File: config.mk
export PLATFORM = ihp-sg13g2
export DESIGN_NAME = ifu_pf
export DESIGN_NICKNAME = d
export VERILOG_FILES = /design/src/rtl/hxd32_ifu_pkg.sv /design/src/rtl/ifu_fifo.sv /design/src/rtl/ifu_pf.sv
export SDC_FILE = /design/constraint.sdc
export NUM_CORES = 1
export LEC_CHECK = 0
export BUFFER_PORTS_ARGS = -buffer_cell sg13g2_buf_4
export CAP_MARGIN = 25
export CORE_MARGIN = 20
export CORE_UTILIZATION = 45
export DETAILED_ROUTE_END_ITERATION = 12
export GPL_TIMING_DRIVEN = 0
export SLEW_MARGIN = 30
export SYNTH_ARGS = -nofsm -noshare
export SYNTH_HDL_FRONTEND = slang
export SYNTH_HIERARCHICAL = 1
export SYNTH_SLANG_ARGS = --single-unit
File: constraint.sdc
create_clock -name clk_i -period 1.9 [get_ports clk_i]
set_input_delay 0.095 -clock clk_i [delete_from_list [all_inputs] [get_ports clk_i]]
set_output_delay 0.095 -clock clk_i [all_outputs]
set_load 0.1 [all_outputs]
File: src/rtl/hxd32_ifu_pkg.sv
// Shared types and helpers for the instruction prefetch unit.
package hxd32_ifu_pkg;

  localparam int IFU_XLEN = 32;

  // Major opcode of JAL; predecoded in the prefetcher to redirect early.
  localparam logic [6:0] OPCODE_JAL = 7'b1101111;

  // One buffered fetch: the word and the address it was fetched from.
  typedef struct packed {
    logic [IFU_XLEN-1:0] pc;
    logic [IFU_XLEN-1:0] inst;
  } fetch_entry_t;

  // Raw 21-bit J-type immediate (bit 0 always zero); caller sign-extends.
  function automatic logic [20:0] j_imm(input logic [31:0] inst);
    return {inst[31], inst[19:12], inst[20], inst[30:21], 1'b0};
  endfunction

endpackage

File: src/rtl/ifu_fifo.sv
// Show-ahead synchronous FIFO with flush; head entry is visible while non-empty.
module ifu_fifo
  import hxd32_ifu_pkg::*;
#(
  parameter int  DEPTH   = 4,
  parameter type entry_t = fetch_entry_t
) (
  input  logic                   clk,
  input  logic                   rst_n,
  input  logic                   flush,
  input  logic                   push,
  input  entry_t                 push_data,
  input  logic                   pop,
  output entry_t                 head_data,
  output logic                   empty,
  output logic [$clog2(DEPTH):0] count
);

  localparam int AW = $clog2(DEPTH);

  logic [AW-1:0] wr_ptr_reg;
  logic [AW-1:0] rd_ptr_reg;
  logic [AW:0]   count_reg;
  logic          full;
  logic          do_push;
  logic          do_pop;
  entry_t        slots [DEPTH];

  assign empty   = (count_reg == '0);
  assign full    = (count_reg == (AW+1)'(DEPTH));
  // Flush overrides both ports; guards keep pointers consistent at the limits.
  assign do_push = push & ~full & ~flush;
  assign do_pop  = pop & ~empty & ~flush;
  assign count   = count_reg;

  genvar gi;
  generate
    for (gi = 0; gi < DEPTH; gi++) begin : g_slot
      entry_t slot_reg;

      // Storage slot: written only when the write pointer selects it.
      always_ff @(posedge clk) begin
        if (do_push && (wr_ptr_reg == AW'(gi))) begin
          slot_reg <= push_data;
        end
      end

      assign slots[gi] = slot_reg;
    end
  endgenerate

  assign head_data = slots[rd_ptr_reg];

  // Pointer and occupancy bookkeeping; flush empties in one edge.
  always_ff @(posedge clk or negedge rst_n) begin
    if (!rst_n) begin
      wr_ptr_reg <= '0;
      rd_ptr_reg <= '0;
      count_reg  <= '0;
    end else if (flush) begin
      wr_ptr_reg <= '0;
      rd_ptr_reg <= '0;
      count_reg  <= '0;
    end else begin
      if (do_push) begin
        wr_ptr_reg <= wr_ptr_reg + 1'b1;
      end
      if (do_pop) begin
        rd_ptr_reg <= rd_ptr_reg + 1'b1;
      end
      case ({do_push, do_pop})
        2'b10:   count_reg <= count_reg + 1'b1;
        2'b01:   count_reg <= count_reg - 1'b1;
        default: count_reg <= count_reg;
      endcase
    end
  end

endmodule

File: src/rtl/ifu_pf.sv
// Instruction prefetcher: sequential IRAM fetch with credit flow control,
// execute-stage redirect and optional JAL predecode redirect.
module ifu_pf
  import hxd32_ifu_pkg::*;
#(
  parameter int              XLEN        = 32,
  parameter int              DEPTH       = 4,
  parameter logic [XLEN-1:0] RESET_PC    = 32'h0000_0000,
  parameter int              JAL_PREDICT = 1
) (
  input  logic            clk_i,
  input  logic            rst_n_i,
  input  logic            redir_en_i,
  input  logic [XLEN-1:0] redir_pc_i,
  output logic            iram_rd_en_o,
  output logic [XLEN-1:0] iram_rd_addr_o,
  input  logic [XLEN-1:0] iram_rd_data_i,
  output logic            inst_valid_o,
  input  logic            inst_ready_i,
  output logic [XLEN-1:0] inst_data_o,
  output logic [XLEN-1:0] inst_pc_o
);

  localparam int CW = $clog2(DEPTH) + 1;

  // Entry type sized by XLEN so the buffer follows the datapath width.
  typedef struct packed {
    logic [XLEN-1:0] pc;
    logic [XLEN-1:0] inst;
  } entry_t;

  logic            run_reg;
  logic [XLEN-1:0] fetch_pc_reg;
  logic [XLEN-1:0] fetch_pc_next;
  logic            inflight_reg;
  logic            inflight_next;
  logic [XLEN-1:0] inflight_pc_reg;

  logic [CW-1:0]   fifo_count;
  logic            fifo_empty;
  logic [CW:0]     credit_used;
  logic            issue;
  logic            push;
  logic            pop;
  logic            jal_hit;
  logic [20:0]     jal_imm;
  logic [XLEN-1:0] jal_target;
  entry_t          push_entry;
  entry_t          head_entry;
  logic            unused_redir_lsb;

  assign unused_redir_lsb = ^redir_pc_i[1:0];

  // Credit counts buffered entries plus the one response still on the bus,
  // so every issued request is guaranteed a slot when it returns.
  assign credit_used = (CW+1)'(fifo_count) + (CW+1)'(inflight_reg);
  assign issue       = run_reg & ~redir_en_i & (credit_used < (CW+1)'(DEPTH));

  // A live response is pushed unless a redirect flushes it this cycle.
  assign push        = inflight_reg & ~redir_en_i;
  assign pop         = inst_valid_o & inst_ready_i & ~redir_en_i;

  assign jal_imm     = j_imm(iram_rd_data_i[31:0]);
  assign jal_target  = inflight_pc_reg + {{(XLEN-21){jal_imm[20]}}, jal_imm};
  assign jal_hit     = (JAL_PREDICT != 0) & push & (iram_rd_data_i[6:0] == OPCODE_JAL);

  assign push_entry.pc   = inflight_pc_reg;
  assign push_entry.inst = iram_rd_data_i;

  // Request issued alongside a JAL push fetches the fall-through path: drop it.
  assign inflight_next = issue & ~jal_hit;

  // Next fetch address: redirect beats JAL predecode beats sequential advance.
  always_comb begin
    fetch_pc_next = fetch_pc_reg;
    if (redir_en_i) begin
      fetch_pc_next = {redir_pc_i[XLEN-1:2], 2'b00};
    end else if (jal_hit) begin
      fetch_pc_next = jal_target;
    end else if (issue) begin
      fetch_pc_next = fetch_pc_reg + XLEN'(4);
    end
  end

  // Run flag: fetching begins one edge after reset release.
  always_ff @(posedge clk_i or negedge rst_n_i) begin
    if (!rst_n_i) begin
      run_reg <= 1'b0;
    end else begin
      run_reg <= 1'b1;
    end
  end

  // Fetch PC register.
  always_ff @(posedge clk_i or negedge rst_n_i) begin
    if (!rst_n_i) begin
      fetch_pc_reg <= RESET_PC;
    end else begin
      fetch_pc_reg <= fetch_pc_next;
    end
  end

  // In-flight request tracking: remembers the PC of the word due next cycle.
  always_ff @(posedge clk_i or negedge rst_n_i) begin
    if (!rst_n_i) begin
      inflight_reg    <= 1'b0;
      inflight_pc_reg <= '0;
    end else begin
      inflight_reg <= inflight_next;
      if (issue) begin
        inflight_pc_reg <= fetch_pc_reg;
      end
    end
  end

  ifu_fifo #(
    .DEPTH   (DEPTH),
    .entry_t (entry_t)
  ) u_fifo (
    .clk       (clk_i),
    .rst_n     (rst_n_i),
    .flush     (redir_en_i),
    .push      (push),
    .push_data (push_entry),
    .pop       (pop),
    .head_data (head_entry),
    .empty     (fifo_empty),
    .count     (fifo_count)
  );

  assign iram_rd_en_o   = issue;
  assign iram_rd_addr_o = fetch_pc_reg;
  assign inst_valid_o   = ~fifo_empty;
  // Slot storage is not reset, so outputs are forced to zero while empty.
  assign inst_data_o    = fifo_empty ? '0 : head_entry.inst;
  assign inst_pc_o      = fifo_empty ? '0 : head_entry.pc;

endmodule

# Yosys cells after proc, flatten, opt, wreduce, memory -nomap -nowiden
# Index checks and enable logic that the tools add are counted.
# W data, S select, Z words.
[totals] ff_bits=329 in_bits=68 out_inout_bits=98 word_cells=71
[op_classes] addsub=7 n_lt_le_gt_ge=2 n_eq_ne=7 mux=14 bitwise_logic=16 n_reduce_logical=10
[ops] cell="$mux W32" n=5
[ops] cell="$bmux W64 S2" n=1
[ops] cell="$mux W64" n=2
[ops] cell="$add A32 B3 Y32 const B" n=1
[ops] cell="$add A32 B32 Y32" n=1
[ops] cell="$and A1 B1 Y1" n=11
[ops] cell="$mux W2" n=4
[ops] cell="$eq A7 B7 Y1 const B" n=1
[ops] cell="$eq A2 B2 Y1 const B" n=3
[ops] cell="$pmux W3 S2" n=1
[ops] cell="$reduce_bool A3 Y1" n=2
[ops] cell="$add A2 B1 Y2 const B" n=2
[ops] cell="$add A3 B1 Y4" n=1
[ops] cell="$eq A2 B1 Y1 const B" n=2
[ops] cell="$logic_and A1 B1 Y1" n=4
[ops] cell="$lt A4 B3 Y1 const B" n=1
[ops] cell="$not A1 Y1" n=4
[ops] cell="$reduce_bool A2 Y1" n=2
[ops] cell="$add A3 B1 Y3 const B" n=1
[ops] cell="$eq A3 B3 Y1 const B" n=1
[ops] cell="$ge A3 B3 Y1 const B" n=1
[ops] cell="$logic_not A3 Y1" n=1
[ops] cell="$mux W3" n=1
[ops] cell="$not A2 Y3" n=1
[ops] cell="other kinds (2)" n=2

# Depth between registers and ports, before layout
# Gate-level depths: netlist of the first run.
[logic_depth] depth_word=9 mapped_depth=12 depth_no_buf=9

# Cells and area by module
# The synthesis of the first run kept the hierarchy.
[by_module_without_submodules] mod="ifu_fifo" instances=1 cells_each=673 area_each_um2=21740.1
[by_module_without_submodules] mod="ifu_pf" instances=1 cells_each=701 area_each_um2=9809.5

# Least setup slack after synthesis of the first run
# OpenSTA, ideal clock, no wires.
[synth_timing] path_type="register -> register" from="register fetch_pc_reg[2], in the netlist iram_rd_addr_o[2]" to="register fetch_pc_reg[31], in the netlist iram_rd_addr_o[31]" setup_ns=0.127 arrival_time_ns=1.949 required_time_ns=1.773 setup_slack_ns=-0.176 stages_incl_launch_ff=13 period_less_slack_ns=2.076 cell_sequence="dfrbpq_1 -> buf_8 -> and4_1 -> buf_8 -> and4_1 -> buf_8 -> nand4_1 -> or4_1 -> nor2_2 -> nand2_2 -> xnor2_1 -> a22oi_1 -> nand3_1"
[synth_via] elab_chain_len=4
[synth_rtl] element="start: declaration" line="ifu_pf.sv:33" text="logic [XLEN-1:0] fetch_pc_reg;"
[synth_rtl] element="start signal: assignment" line="ifu_pf.sv:99" text="fetch_pc_reg <= fetch_pc_next;"
[synth_rtl] element="$add A32 B3 Y32" line="ifu_pf.sv:81" text="fetch_pc_next = fetch_pc_reg + XLEN'(4);"
[synth_rtl] element="$mux W32" line="ifu_pf.sv:80" text="end else if (issue) begin"
[synth_rtl] element="$mux W32" line="ifu_pf.sv:78" text="end else if (jal_hit) begin"
[synth_rtl] element="$mux W32" line="ifu_pf.sv:76" text="if (redir_en_i) begin"
# Every way passes these cells. The select of a mux whose other input is x is not followed.
# A chain may end at the register's enable or synchronous reset.

# Worst setup path after layout of the first run
[layout_timing] from="input iram_rd_data_i[28]" to="register fetch_pc_reg[22], in the netlist iram_rd_addr_o[22]"
[layout_via] elab_chain_len=3
[layout_rtl] element="start: declaration" line="ifu_pf.sv:17" text="input logic [XLEN-1:0] iram_rd_data_i,"
[layout_rtl] element="$add A32 B32 Y32" line="ifu_pf.sv:64" text="assign jal_target = inflight_pc_reg + {{(XLEN-21){jal_imm[20]}}, jal_imm};"
[layout_rtl] element="$mux W32" line="ifu_pf.sv:78"
[layout_rtl] element="$mux W32" line="ifu_pf.sv:76"
# Every way passes these cells.

==> run summary, run 1 <==
Hold wc startpoint -> redir_pc_i[13]
Main synth FF type -> dfrbpq_1
Drt total wl -> 70.7 mm
Cell Rows -> 69
H-tree depth -> 3
Power density over the cells -> 498 mW/mm2
Failing checks -> negative setup slack
Clock transition at path regs -> 0.03 ns
CP max stage delay -> 0.36 ns
Outcome -> finished, violations left
Vias -> 12400
Worst endpoint required time -> 2.09 ns
DIE AREA -> 0.0929 mm2
Worst-margin pin slew -> 0.333 ns
Tap Cells -> 0
Setup slack after placement -> -0.670 ns
Avg Cell Area, Syn -> 23.0 um2
Fillers -> 3435
Port buffer count -> 162
Crit-path cells -> dlygate4sd3_1 -> buf_4 -> buf_2 -> xnor2_1 -> a21oi_2 -> nand2_1 -> nor4_2 -> buf_2 -> nor4_2 -> nor4_2 -> buf_4 -> buf_16 -> mux2_1 -> xor2_1 -> a221oi_1
# DRC -> 0
# nets final -> 2113
Max VDD drop -> 17300 uV
Via density -> 6.02
Ant diodes -> 0
Floorplan core area -> 0.0690 mm2
Max-slew violations -> 0
Effective utilization at floorplan -> 45.7%
Synthesis-to-finish area growth -> 29.3%
Leak -> 2100 nW
Final WS setup -> -0.0226 ns
Share of layout cells above drive strength 1 -> 21.0%
Clk root buf -> buf_8
CP Launch Type -> input pin
# setup viols final -> 1
Die extent in y -> 305 um
Gp weighted congestion -> 0.515
Clock Tree Buf Depth -> 3
Multi-input logic area -> 0.0133 mm2
Unique masters post-synth -> 43
Initial antenna violation count -> 0
Post-synthesis sequential area ratio -> 51.1%
Storage element area -> 0.0162 mm2
Fmax -> 0.520 GHz
Clock latency on the worst-skew pair -> 0.34 ns
Worst-path maximum fanout -> 6
Final Cell Area -> 0.0408 mm2
Gr usage total -> 9.83%
RSZ-0062 raised after global routing -> yes
Worst Skew -> 0.0140 ns
Pre-Repair DR Iteration Count -> 5
1st-iter DRT viols -> 620
Max reg flops -> 256
Die W -> 305 um
Yosys warning total -> 4
Post-Synthesis Cell Area -> 0.0316 mm2
Min-delay worst type -> in2reg
CP max stage cell -> dlygate4sd3_1
Final Critical Period -> 1.92 ns
DP HPWL -> 54.6 mm
Setup crit end kind -> flop
Final-report hold violation count -> 0
Worst Path Arrival -> 2.11 ns
Largest net degree at the start of global routing -> 9
Detail-routed net length per standard cell -> 34.5 um
Total Power -> 0.0203 W
CP Launch Point -> iram_rd_data_i[28]
Max-fanout violation count -> 0
First-pass GRT wire length -> 104 mm
Family with the most delay on the worst path -> buffers and inverters
TritonCTS Sinks -> 329
CTS buffer count -> 51
Cell count after synthesis -> 1374
Most common cell after layout, fill and taps aside -> dfrbpq_1
CTS tree -> done
Worst reg2reg path startpoint -> inflight_pc_reg[16]$_DFFE_PN0P_
Remaining Overflow, GRT -> 0
WP buf/inv -> 6
Max cap viols -> 0
Post-route ant nets -> 0
Slew margin rel. -> 86.7%
Post-DP Area -> 0.0365 mm2
Fin crit share -> 101%
Total I/O pin count -> 166
Yosys reg bits -> 329
Most used cell along the critical path -> nor4_2
Number of global-route vias before repair -> 13200
Most frequent cells in the layout -> dfrbpq_1, mux2_1, tiehi
Kind of critical path -> in2reg
==> power by group <==
| part | total (W) | internal (W) | switching [W] |
|---|---|---|---|
| registers | 0.0108 | 0.0104 | 0.000393 |
| logic | 0.00329 | 0.00166 | 0.00163 |
| clock network | 0.00619 | 0.00407 | 0.00212 |
| total | 0.0203 | 0.0162 | 0.00413 |
==> final cells by class <==
| type | instances | area share [%] |
|---|---|---|
| tie cells | 257 | 4.57 |
| multi-input cells | 903 | 32.7 |
| clock inverters | 1 | 0.0133 |
| flip-flops and latches | 329 | 39.6 |
| inverters | 31 | 0.462 |
| clock buffers | 58 | 5.97 |
| plain buffers | 107 | 5.19 |
| repair buffers | 365 | 11.5 |
==> worst register-to-register path, delay by kind of cell, from the launching register on <==
kind | cells | stage delay (ns)
flip-flops | 1 | 0.19
buffers and inverters | 5 | 0.50
AND/OR/NAND/NOR | 3 | 0.45
XOR/XNOR | 2 | 0.22
AO/OA/AOI/OAI | 2 | 0.23
multiplexers | 1 | 0.16
==> layer usage <==
metal | GRT usage, % | vias to the layer above | routed length [um]
Metal5 | 0 | - | 0
Metal4 | 0.215 | 0 | 1460
Metal3 | 16.4 | 212 | 32500
Metal2 | 23.4 | 5793 | 36700
Metal1 | - | 6346 | -
==> timing repair <==
item                                    in CTS  in global routing
gates resized for setup                     93                 57
pin swaps                                   17                 24
setup buffers                               27                 23
hold endpoints to repair                   129                  1
hold buffers                                55                  1
endpoints found under the setup margin     328                225
==> cells by family (layout without fill, tap and decap cells) <==
family | count (synthesis) | count (layout) | share of synthesized area, %
muxes | 350 | 350 | 24.2
other | 2 | 257 | 0.0460
DFF | 329 | 329 | 51.1
buffers and inverters | 140 | 562 | 6.91
xor gates and xnor gates | 70 | 70 | 3.22
AOI/OAI and AO/OA | 152 | 152 | 4.89
and+or+nand+nor | 331 | 331 | 9.62
==> worst paths after layout <==
kind,to,cells after the start,slack (ns)
max in group asynchronous,iram_rd_addr_o[4]$_DFFE_PN0P_,4,1.13
worst min-delay path,iram_rd_addr_o[13]$_DFFE_PN0P_,4,0.04
worst max register to register,iram_rd_addr_o[22]$_DFFE_PN0P_,13,0
worst max-delay path,iram_rd_addr_o[22]$_DFFE_PN0P_,15,-0.02
worst min register to register,u_fifo/g_slot[2].slot_reg[38]$_DFFE_PP_,1,0.31
min in group asynchronous,iram_rd_addr_o[23]$_DFFE_PN0P_,2,0.10
==> Yosys cell counts, drive strengths merged (14+ instances only) <==
| cell type | n | share of area, % |
|---|---|---|
| a21oi | 46 | 1.4 |
| a221oi | 14 | 0.64 |
| a22oi | 26 | 0.89 |
| buf | 109 | 6.3 |
| dfrbpq | 329 | 51 |
| inv | 31 | 0.60 |
| mux2 | 286 | 16 |
| mux4 | 64 | 7.7 |
| nand2 | 60 | 1.4 |
| nand2b | 23 | 0.66 |
| nand3 | 33 | 0.95 |
| nor2 | 48 | 1.2 |
| nor2b | 78 | 2.2 |
| nor3 | 22 | 0.66 |
| o21ai | 59 | 1.7 |
| xnor2 | 45 | 2.1 |
| xor2 | 25 | 1.2 |
==> stage by stage <==
stage          utilization [%]  TNS [ns]  instances  hold WS (ns)
2_1_floorplan                -         0       1629         0.192
3_3_place_gp              51.9     -7.24       1791         0.289
3_5_place_dp              52.9    -83.00       1888         0.293
4_1_cts                   58.5         0       2029       0.00249
5_1_grt                   59.2    -0.428       2051       0.00965
6_report                  59.2   -0.0226       2051        0.0430
(Power assumes the default switching activity.)
==> run 2, diff against run 1 <==
BUFFER_PORTS_ARGS = not set   (was -buffer_cell sg13g2_buf_4)
DONT_BUFFER_PORTS = 1   (was not set)
==> run 2 against run 1 <==
Clock skew is 0.0043 ns higher. Via count is 1.2% lower. Register-to-register slack worse by 0.13 ns. The flow finishes with violations (max-fanout violations, negative setup slack). Highest routed layer is now Metal5. Worst setup slack worse by 0.11 ns. Largest cell class unchanged.
==> run summary, run 2 (same netlist as run 1, synthesis figures left out) <==
Initial antenna violation count -> 2 (+2)
Share of layout cells above drive strength 1 -> 19.0% (-2.0 points)
Max-slew violations -> 0 (unchanged)
Part of the power in the clock network -> 30.7% (+0.2 points)
TritonCTS Sinks -> 329 (unchanged)
Outcome -> finished, violations left
CP max stage cell -> dfrbpq_2
Gr usage total -> 9.96% (+0.12 points)
Worst endpoint required time -> 2.10 ns (about the same)
CP max stage delay -> 0.35 ns (about the same)
Fin crit share -> 107% (+5.7 points)
DIE AREA -> 0.0929 mm2 (unchanged)
Max-fanout violation count -> 1 (+1)
Min-delay worst type -> in2reg
Worst Path Arrival -> 2.23 ns (+0.12 ns)
Number of global-route vias before repair -> 12600 (-5.2%)
Vias -> 12200 (-1.2%)
Final WS setup -> -0.130 ns (-0.108 ns)
# DRC -> 0 (unchanged)
Clock latency on the worst-skew pair -> 0.34 ns (about the same)
Post-DP Area -> 0.0340 mm2 (-6.9%)
CTS tree -> done
Metal4 routed WL -> 2.21 mm (+52%)
Fillers -> 3411 (-0.70%)
Die W -> 305 um (unchanged)
Tap Cells -> 0 (unchanged)
Setup crit end kind -> flop
Max VDD drop -> 7530 uV (-56%)
Largest net degree at the start of global routing -> 74 (+65)
Floorplan core area -> 0.0690 mm2 (unchanged)
Comb pwr share -> 14.3% (-1.9 points)
Failing checks -> max-fanout violations, negative setup slack
Gp weighted congestion -> 0.505 (-2.0%)
CTS buffer count -> 51 (unchanged)
Multi-input logic area -> 0.0136 mm2 (+1.9%)
Via density -> 6.36 (+5.6%)
Clk root buf -> buf_8
Int Power -> 0.0161 W (-0.42%)
WP buf/inv -> 2 (-4)
Pre-Repair DR Iteration Count -> 4 (-1)
DP HPWL -> 53.7 mm (-1.6%)
Fmax -> 0.493 GHz (-5.3%)
Drt total wl -> 72.4 mm (+2.5%)
Detail-routed net length per standard cell -> 37.7 um (+9.5%)
Most used cell along the critical path -> nand4_1
Die extent in y -> 305 um (unchanged)
Slew margin rel. -> 74.9% (-12 points)
1st-iter DRT viols -> 627 (+1.1%)
Port buffer count -> 0 (-100%)
Worst-margin pin slew -> 0.630 ns (+0.297 ns)
First-pass GRT wire length -> 104 mm (-0.33%)
Total Power -> 0.0202 W (-0.43%)
Crit-path cells -> buf_8 -> nand4_1 -> nor4_2 -> nand4_1 -> buf_4 -> or4_1 -> nor2_2 -> nand2_2 -> xnor2_1 -> a22oi_1 -> nand3_1
# nets final -> 1982 (-6.2%)
H-tree depth -> 3 (unchanged)
Total I/O pin count -> 166 (unchanged)
RSZ-0062 raised after global routing -> yes
Effective utilization at floorplan -> 45.7% (unchanged)
Sw frac -> 20.4% (about the same)
Remaining Overflow, GRT -> 0 (unchanged)
Synthesis-to-finish area growth -> 24.3%
Power density over the cells -> 516 mW/mm2 (+3.6%)
Kind of critical path -> reg2reg
Family with the most delay on the worst path -> simple AND/OR/NAND/NOR gates
CP Launch Type -> flop
Storage element area -> 0.0162 mm2 (+0.12%)
Max reg flops -> 256 (unchanged)
# setup viols final -> 11 (+10)
Worst Skew -> 0.0184 ns (+0.00433 ns)
Worst-path maximum fanout -> 6 (unchanged)
Cell Rows -> 69 (unchanged)
Most common cell after layout, fill and taps aside -> dfrbpq_1
Max cap viols -> 0 (unchanged)
Clock transition at path regs -> 0.03 ns (about the same)
Sw Pwr -> 0.00412 W (-0.44%)
Clock Tree Buf Depth -> 3 (unchanged)
Top layer used by detailed routing -> Metal5
Final-report hold violation count -> 0 (unchanged)
Leak -> 2180 nW (+4.2%)
Sequential power share -> 55.0% (+1.7 points)
Post-route ant nets -> 0 (unchanged)
Metal3 WL post-DR -> 33.1 mm (+2.1%)
Most frequent cells in the layout -> dfrbpq_1, mux2_1, tiehi
Core Util, Final -> 56.9% (-2.3 points)
Final Cell Area -> 0.0392 mm2 (-3.9%)
Final Critical Period -> 2.03 ns (+0.108 ns)
Ant diodes -> 0 (unchanged)
Metal2 Wirelength -> 37.0 mm (+0.61%)
-- run 2: area by class of cell --
cell class                 instances  share of cell area (%)
timing repair buffer             236                    7.13
multi-input combinational        903                    34.7
clock inverter                     1                  0.0139
buffer                           105                    5.48
inverter                          31                   0.486
tie                              257                    4.76
sequential                       329                    41.3
clock buffer                      58                    6.21
-- run 2: repair_timing --
item                                   4_1_cts  5_1_grt
hold buffers                                62        2
endpoints found under the hold margin      238       73
setup endpoints to repair                  352      253
resized for setup                          205       62
pin swaps                                   31       38
setup buffers                               61       44
-- run 2: power groups by stage --
stage / combinational (W) / clock (W) / sequential, W
2_1_floorplan: 0.00199 / 0 / 0.0110
3_3_place_gp: 0.00227 / 0 / 0.0112
3_5_place_dp: 0.00234 / 0 / 0.0112
4_1_cts: 0.00279 / 0.00623 / 0.0111
5_1_grt: 0.00308 / 0.00646 / 0.0112
6_report: 0.00289 / 0.00621 / 0.0111
-- run 2: layer usage --
layer | up-vias | GRT usage [%]
Metal5 | - | 0
Metal4 | 22 | 0.234
Metal3 | 326 | 16.5
Metal2 | 5765 | 23.8
Metal1 | 6093 | -
-- run 2: through the flow --
stage / setup TNS (ns) / hold WS [ns] / std cells / setup WS, ns
2_1_floorplan: 0 / 0.192 / 1629 / 0.00495
3_3_place_gp: -11.64 / 0.218 / 1629 / -0.467
3_5_place_dp: -129.98 / 0.220 / 1703 / -0.750
4_1_cts: -0.614 / -0.142 / 1883 / -0.128
5_1_grt: -2.37 / 0.00116 / 1920 / -0.247
6_report: -0.856 / 0.0253 / 1920 / -0.130
-- run 2: worst paths after layout --
kind                                                    startpoint                                      end  slack, ns  depth (start not counted)
min                                                 redir_pc_i[17]           iram_rd_addr_o[17]$_DFFE_PN0P_       0.03                          2
max in group asynchronous                                  rst_n_i         u_fifo/wr_ptr_reg[0]$_DFFE_PN0P_       1.35                          2
max                                  iram_rd_addr_o[9]$_DFFE_PN0P_           iram_rd_addr_o[31]$_DFFE_PN0P_      -0.13                         11
min reg2reg                u_fifo/g_slot[1].slot_reg[58]$_DFFE_PP_  u_fifo/g_slot[1].slot_reg[58]$_DFFE_PP_       0.32                          1
max reg2reg                          iram_rd_addr_o[9]$_DFFE_PN0P_           iram_rd_addr_o[31]$_DFFE_PN0P_      -0.13                         11
min in group asynchronous                                  rst_n_i           iram_rd_addr_o[28]$_DFFE_PN0P_       0.48                          2
==> run 3, diff against run 2 <==
GPL_TIMING_DRIVEN = not set   (was 0)
==> run 3 against run 2 <==
The run ends with negative hold slack, max-fanout violations unresolved. Register-to-register slack improved by 0.18 ns. Sequential share of layout area increased by 1.5 points. Total power decreased by 1.6%. Design area decreased by 3.8%. First-iteration DRC count decreased by 4.6%. Worst setup slack improved by 0.18 ns. Flip-flop and latch count unchanged. Highest routed layer unchanged. Clock-buffer cell count unchanged.
==> run summary, run 3 (same netlist as run 1, synthesis figures left out) <==
Worst-path maximum fanout -> 6 (unchanged)
Max VDD drop -> 7790 uV (+3.4%)
Detail-routed net length per standard cell -> 34.4 um (-8.7%)
Max reg flops -> 256 (unchanged)
Via density -> 6.19 (-2.6%)
Max-slew violations -> 0 (unchanged)
WP buf/inv -> 3 (+1)
Min-delay worst type -> in2reg
Setup TNS Final -> 0 ns (+0.856 ns)
CTS buffer count -> 51 (unchanged)
Clock latency on the worst-skew pair -> 0.34 ns (about the same)
Pre-Repair DR Iteration Count -> 4 (unchanged)
Synthesis-to-finish area growth -> 19.5%
TritonCTS Sinks -> 329 (unchanged)
Clock Tree Buf Depth -> 3 (unchanged)
# DRC -> 0 (unchanged)
1st-iter DRT viols -> 598 (-4.6%)
Max cap viols -> 0 (unchanged)
DP HPWL -> 48.8 mm (-9.2%)
Final-report hold violation count -> 23 (+23)
Remaining Overflow, GRT -> 0 (unchanged)
Worst hold slack -> -0.0603 ns (-0.0856 ns)
Effective utilization at floorplan -> 45.7% (unchanged)
Setup slack after placement -> 0.0242 ns (+0.775 ns)
Ant diodes -> 0 (unchanged)
Number of global-route vias before repair -> 12500 (-0.072%)
First-pass GRT wire length -> 97.4 mm (-6.0%)
CP max stage cell -> or4_1
Family with the most delay on the worst path -> simple AND/OR/NAND/NOR gates
Cell Rows -> 69 (unchanged)
CP max stage delay -> 0.26 ns (-0.09 ns)
Metal2 Wirelength -> 34.7 mm (-6.1%)
# nets final -> 1968 (-0.71%)
Most common cell after layout, fill and taps aside -> dfrbpq_1
Slew margin rel. -> 74.2% (-0.69 points)
Port buffer count -> 0 (unchanged)
Largest net degree at the start of global routing -> 74 (unchanged)
Total I/O pin count -> 166 (unchanged)
Failing checks -> negative hold slack, max-fanout violations
CP Launch Type -> flop
Leak -> 2230 nW (+2.2%)
Floorplan core area -> 0.0690 mm2 (unchanged)
Final Critical Period -> 1.85 ns (-0.182 ns)
Die extent in y -> 305 um (unchanged)
Core Util, Final -> 54.7% (-2.2 points)
Max-fanout violation count -> 2 (+1)
Share of layout cells above drive strength 1 -> 11.4% (-7.6 points)
Most frequent cells in the layout -> dfrbpq_1, mux2_1, tiehi
Kind of critical path -> reg2reg
RSZ-0062 raised after global routing -> yes
Worst Path Arrival -> 2.05 ns (-0.18 ns)
Metal4 routed WL -> 1.60 mm (-28%)
Worst endpoint required time -> 2.10 ns (about the same)
Initial antenna violation count -> 0 (-2)
Worst-margin pin slew -> 0.647 ns (+0.0174 ns)
CTS tree -> done
Gp weighted congestion -> 0.509 (+0.87%)
Clk root buf -> buf_8
Worst Skew -> 0.0128 ns (-0.00561 ns)
Vias -> 11800 (-3.3%)
Drt total wl -> 65.6 mm (-9.4%)
Fin crit share -> 97.3% (-9.6 points)
Crit-path cells -> xnor2_1 -> or4_1 -> nor4_2 -> buf_2 -> nor4_2 -> nor4_2 -> buf_4 -> buf_1 -> mux2_1 -> xnor2_1 -> o21ai_1
Gr usage total -> 9.08% (-0.88 points)
Setup crit end kind -> flop
Clock transition at path regs -> 0.03 ns (about the same)
Metal3 WL post-DR -> 29.3 mm (-11%)
Most used cell along the critical path -> nor4_2
Outcome -> finished, violations left
DIE AREA -> 0.0929 mm2 (unchanged)
Final WS setup -> 0.0522 ns (+0.182 ns)
H-tree depth -> 3 (unchanged)
Fmax -> 0.541 GHz (+9.9%)
Tap Cells -> 0 (unchanged)
Post-route ant nets -> 0 (unchanged)
# setup viols final -> 0 (-11)
Power density over the cells -> 528 mW/mm2 (+2.3%)
Die W -> 305 um (unchanged)
==> run 3: cell count changes in the layout (fill, tap and decap cells not counted), sizes merged <==
| cell | previous run | this run |
|---|---|---|
| buf | 336 | 318 |
| dlygate4sd3 | 63 | 67 |
==> run 3: worst paths after layout <==
path | start | to | slack (ns) | depth (start not counted)
max | inflight_pc_reg[15]$_DFFE_PN0P_ | iram_rd_addr_o[28]$_DFFE_PN0P_ | 0.05 | 11
max reg2reg | inflight_pc_reg[15]$_DFFE_PN0P_ | iram_rd_addr_o[28]$_DFFE_PN0P_ | 0.05 | 11
min in group asynchronous | rst_n_i | inflight_pc_reg[20]$_DFFE_PN0P_ | 0.46 | 2
min reg2reg | iram_rd_addr_o[29]$_DFFE_PN0P_ | inflight_pc_reg[29]$_DFFE_PN0P_ | 0.31 | 2
max in group asynchronous | rst_n_i | inflight_pc_reg[18]$_DFFE_PN0P_ | 1.04 | 1
min | redir_en_i | iram_rd_addr_o[20]$_DFFE_PN0P_ | -0.06 | 2
==> run 3: area by class of cell <==
cell class / count / area [um2]
fillers: 3569 / 31300
repair buffers: 327 / 3820
multi-input cells: 903 / 13300
clock inverters: 1 / 5.44
flip-flops and latches: 329 / 16100
tie cells: 257 / 1870
inverters: 31 / 189
clock buffers: 58 / 2430
==> run 3: per-stage QoR <==
stage	instances	instance area [um2]	total power, W
2_1_floorplan	1629	33400	0.0130
3_3_place_gp	1769	34000	0.0135
3_5_place_dp	1769	34000	0.0136
4_1_cts	1893	37500	0.0199
5_1_grt	1906	37700	0.0205
6_report	1906	37700	0.0199
==> run 3: power breakdown <==
part           internal [W]  switching, W  total [W]
clock               0.00407       0.00211    0.00619
combinational       0.00138       0.00156    0.00294
sequential           0.0104      0.000348     0.0108
total                0.0159       0.00402     0.0199
==> run 3: worst register-to-register path, stage delays in order (launching register included) <==
cell,delay (ns)
dfrbpq_1,0.21
xnor2_1,0.17
or4_1,0.26
nor4_2,0.16
buf_2,0.14
nor4_2,0.05
nor4_2,0.15
buf_4,0.15
buf_1,0.08
mux2_1,0.17
xnor2_1,0.10
o21ai_1,0.08
==> run 3: repair_timing <==
action                     in CTS  in global routing
hold buffers                   65                  3
hold endpoints to repair      238                 22
setup buffers                   0                 10
pin swaps                       1                 10
setup endpoints to repair      36                 38
gates resized for setup         1                  8
==> run 3: metal layers <==
metal	part of all wire [%]	global-route usage (%)	vias up
Metal3	45	14.9	191
Metal5	0.0015	0	-
Metal2	53	22.0	5568
Metal4	2.4	0.183	2
Metal1	-	-	6045
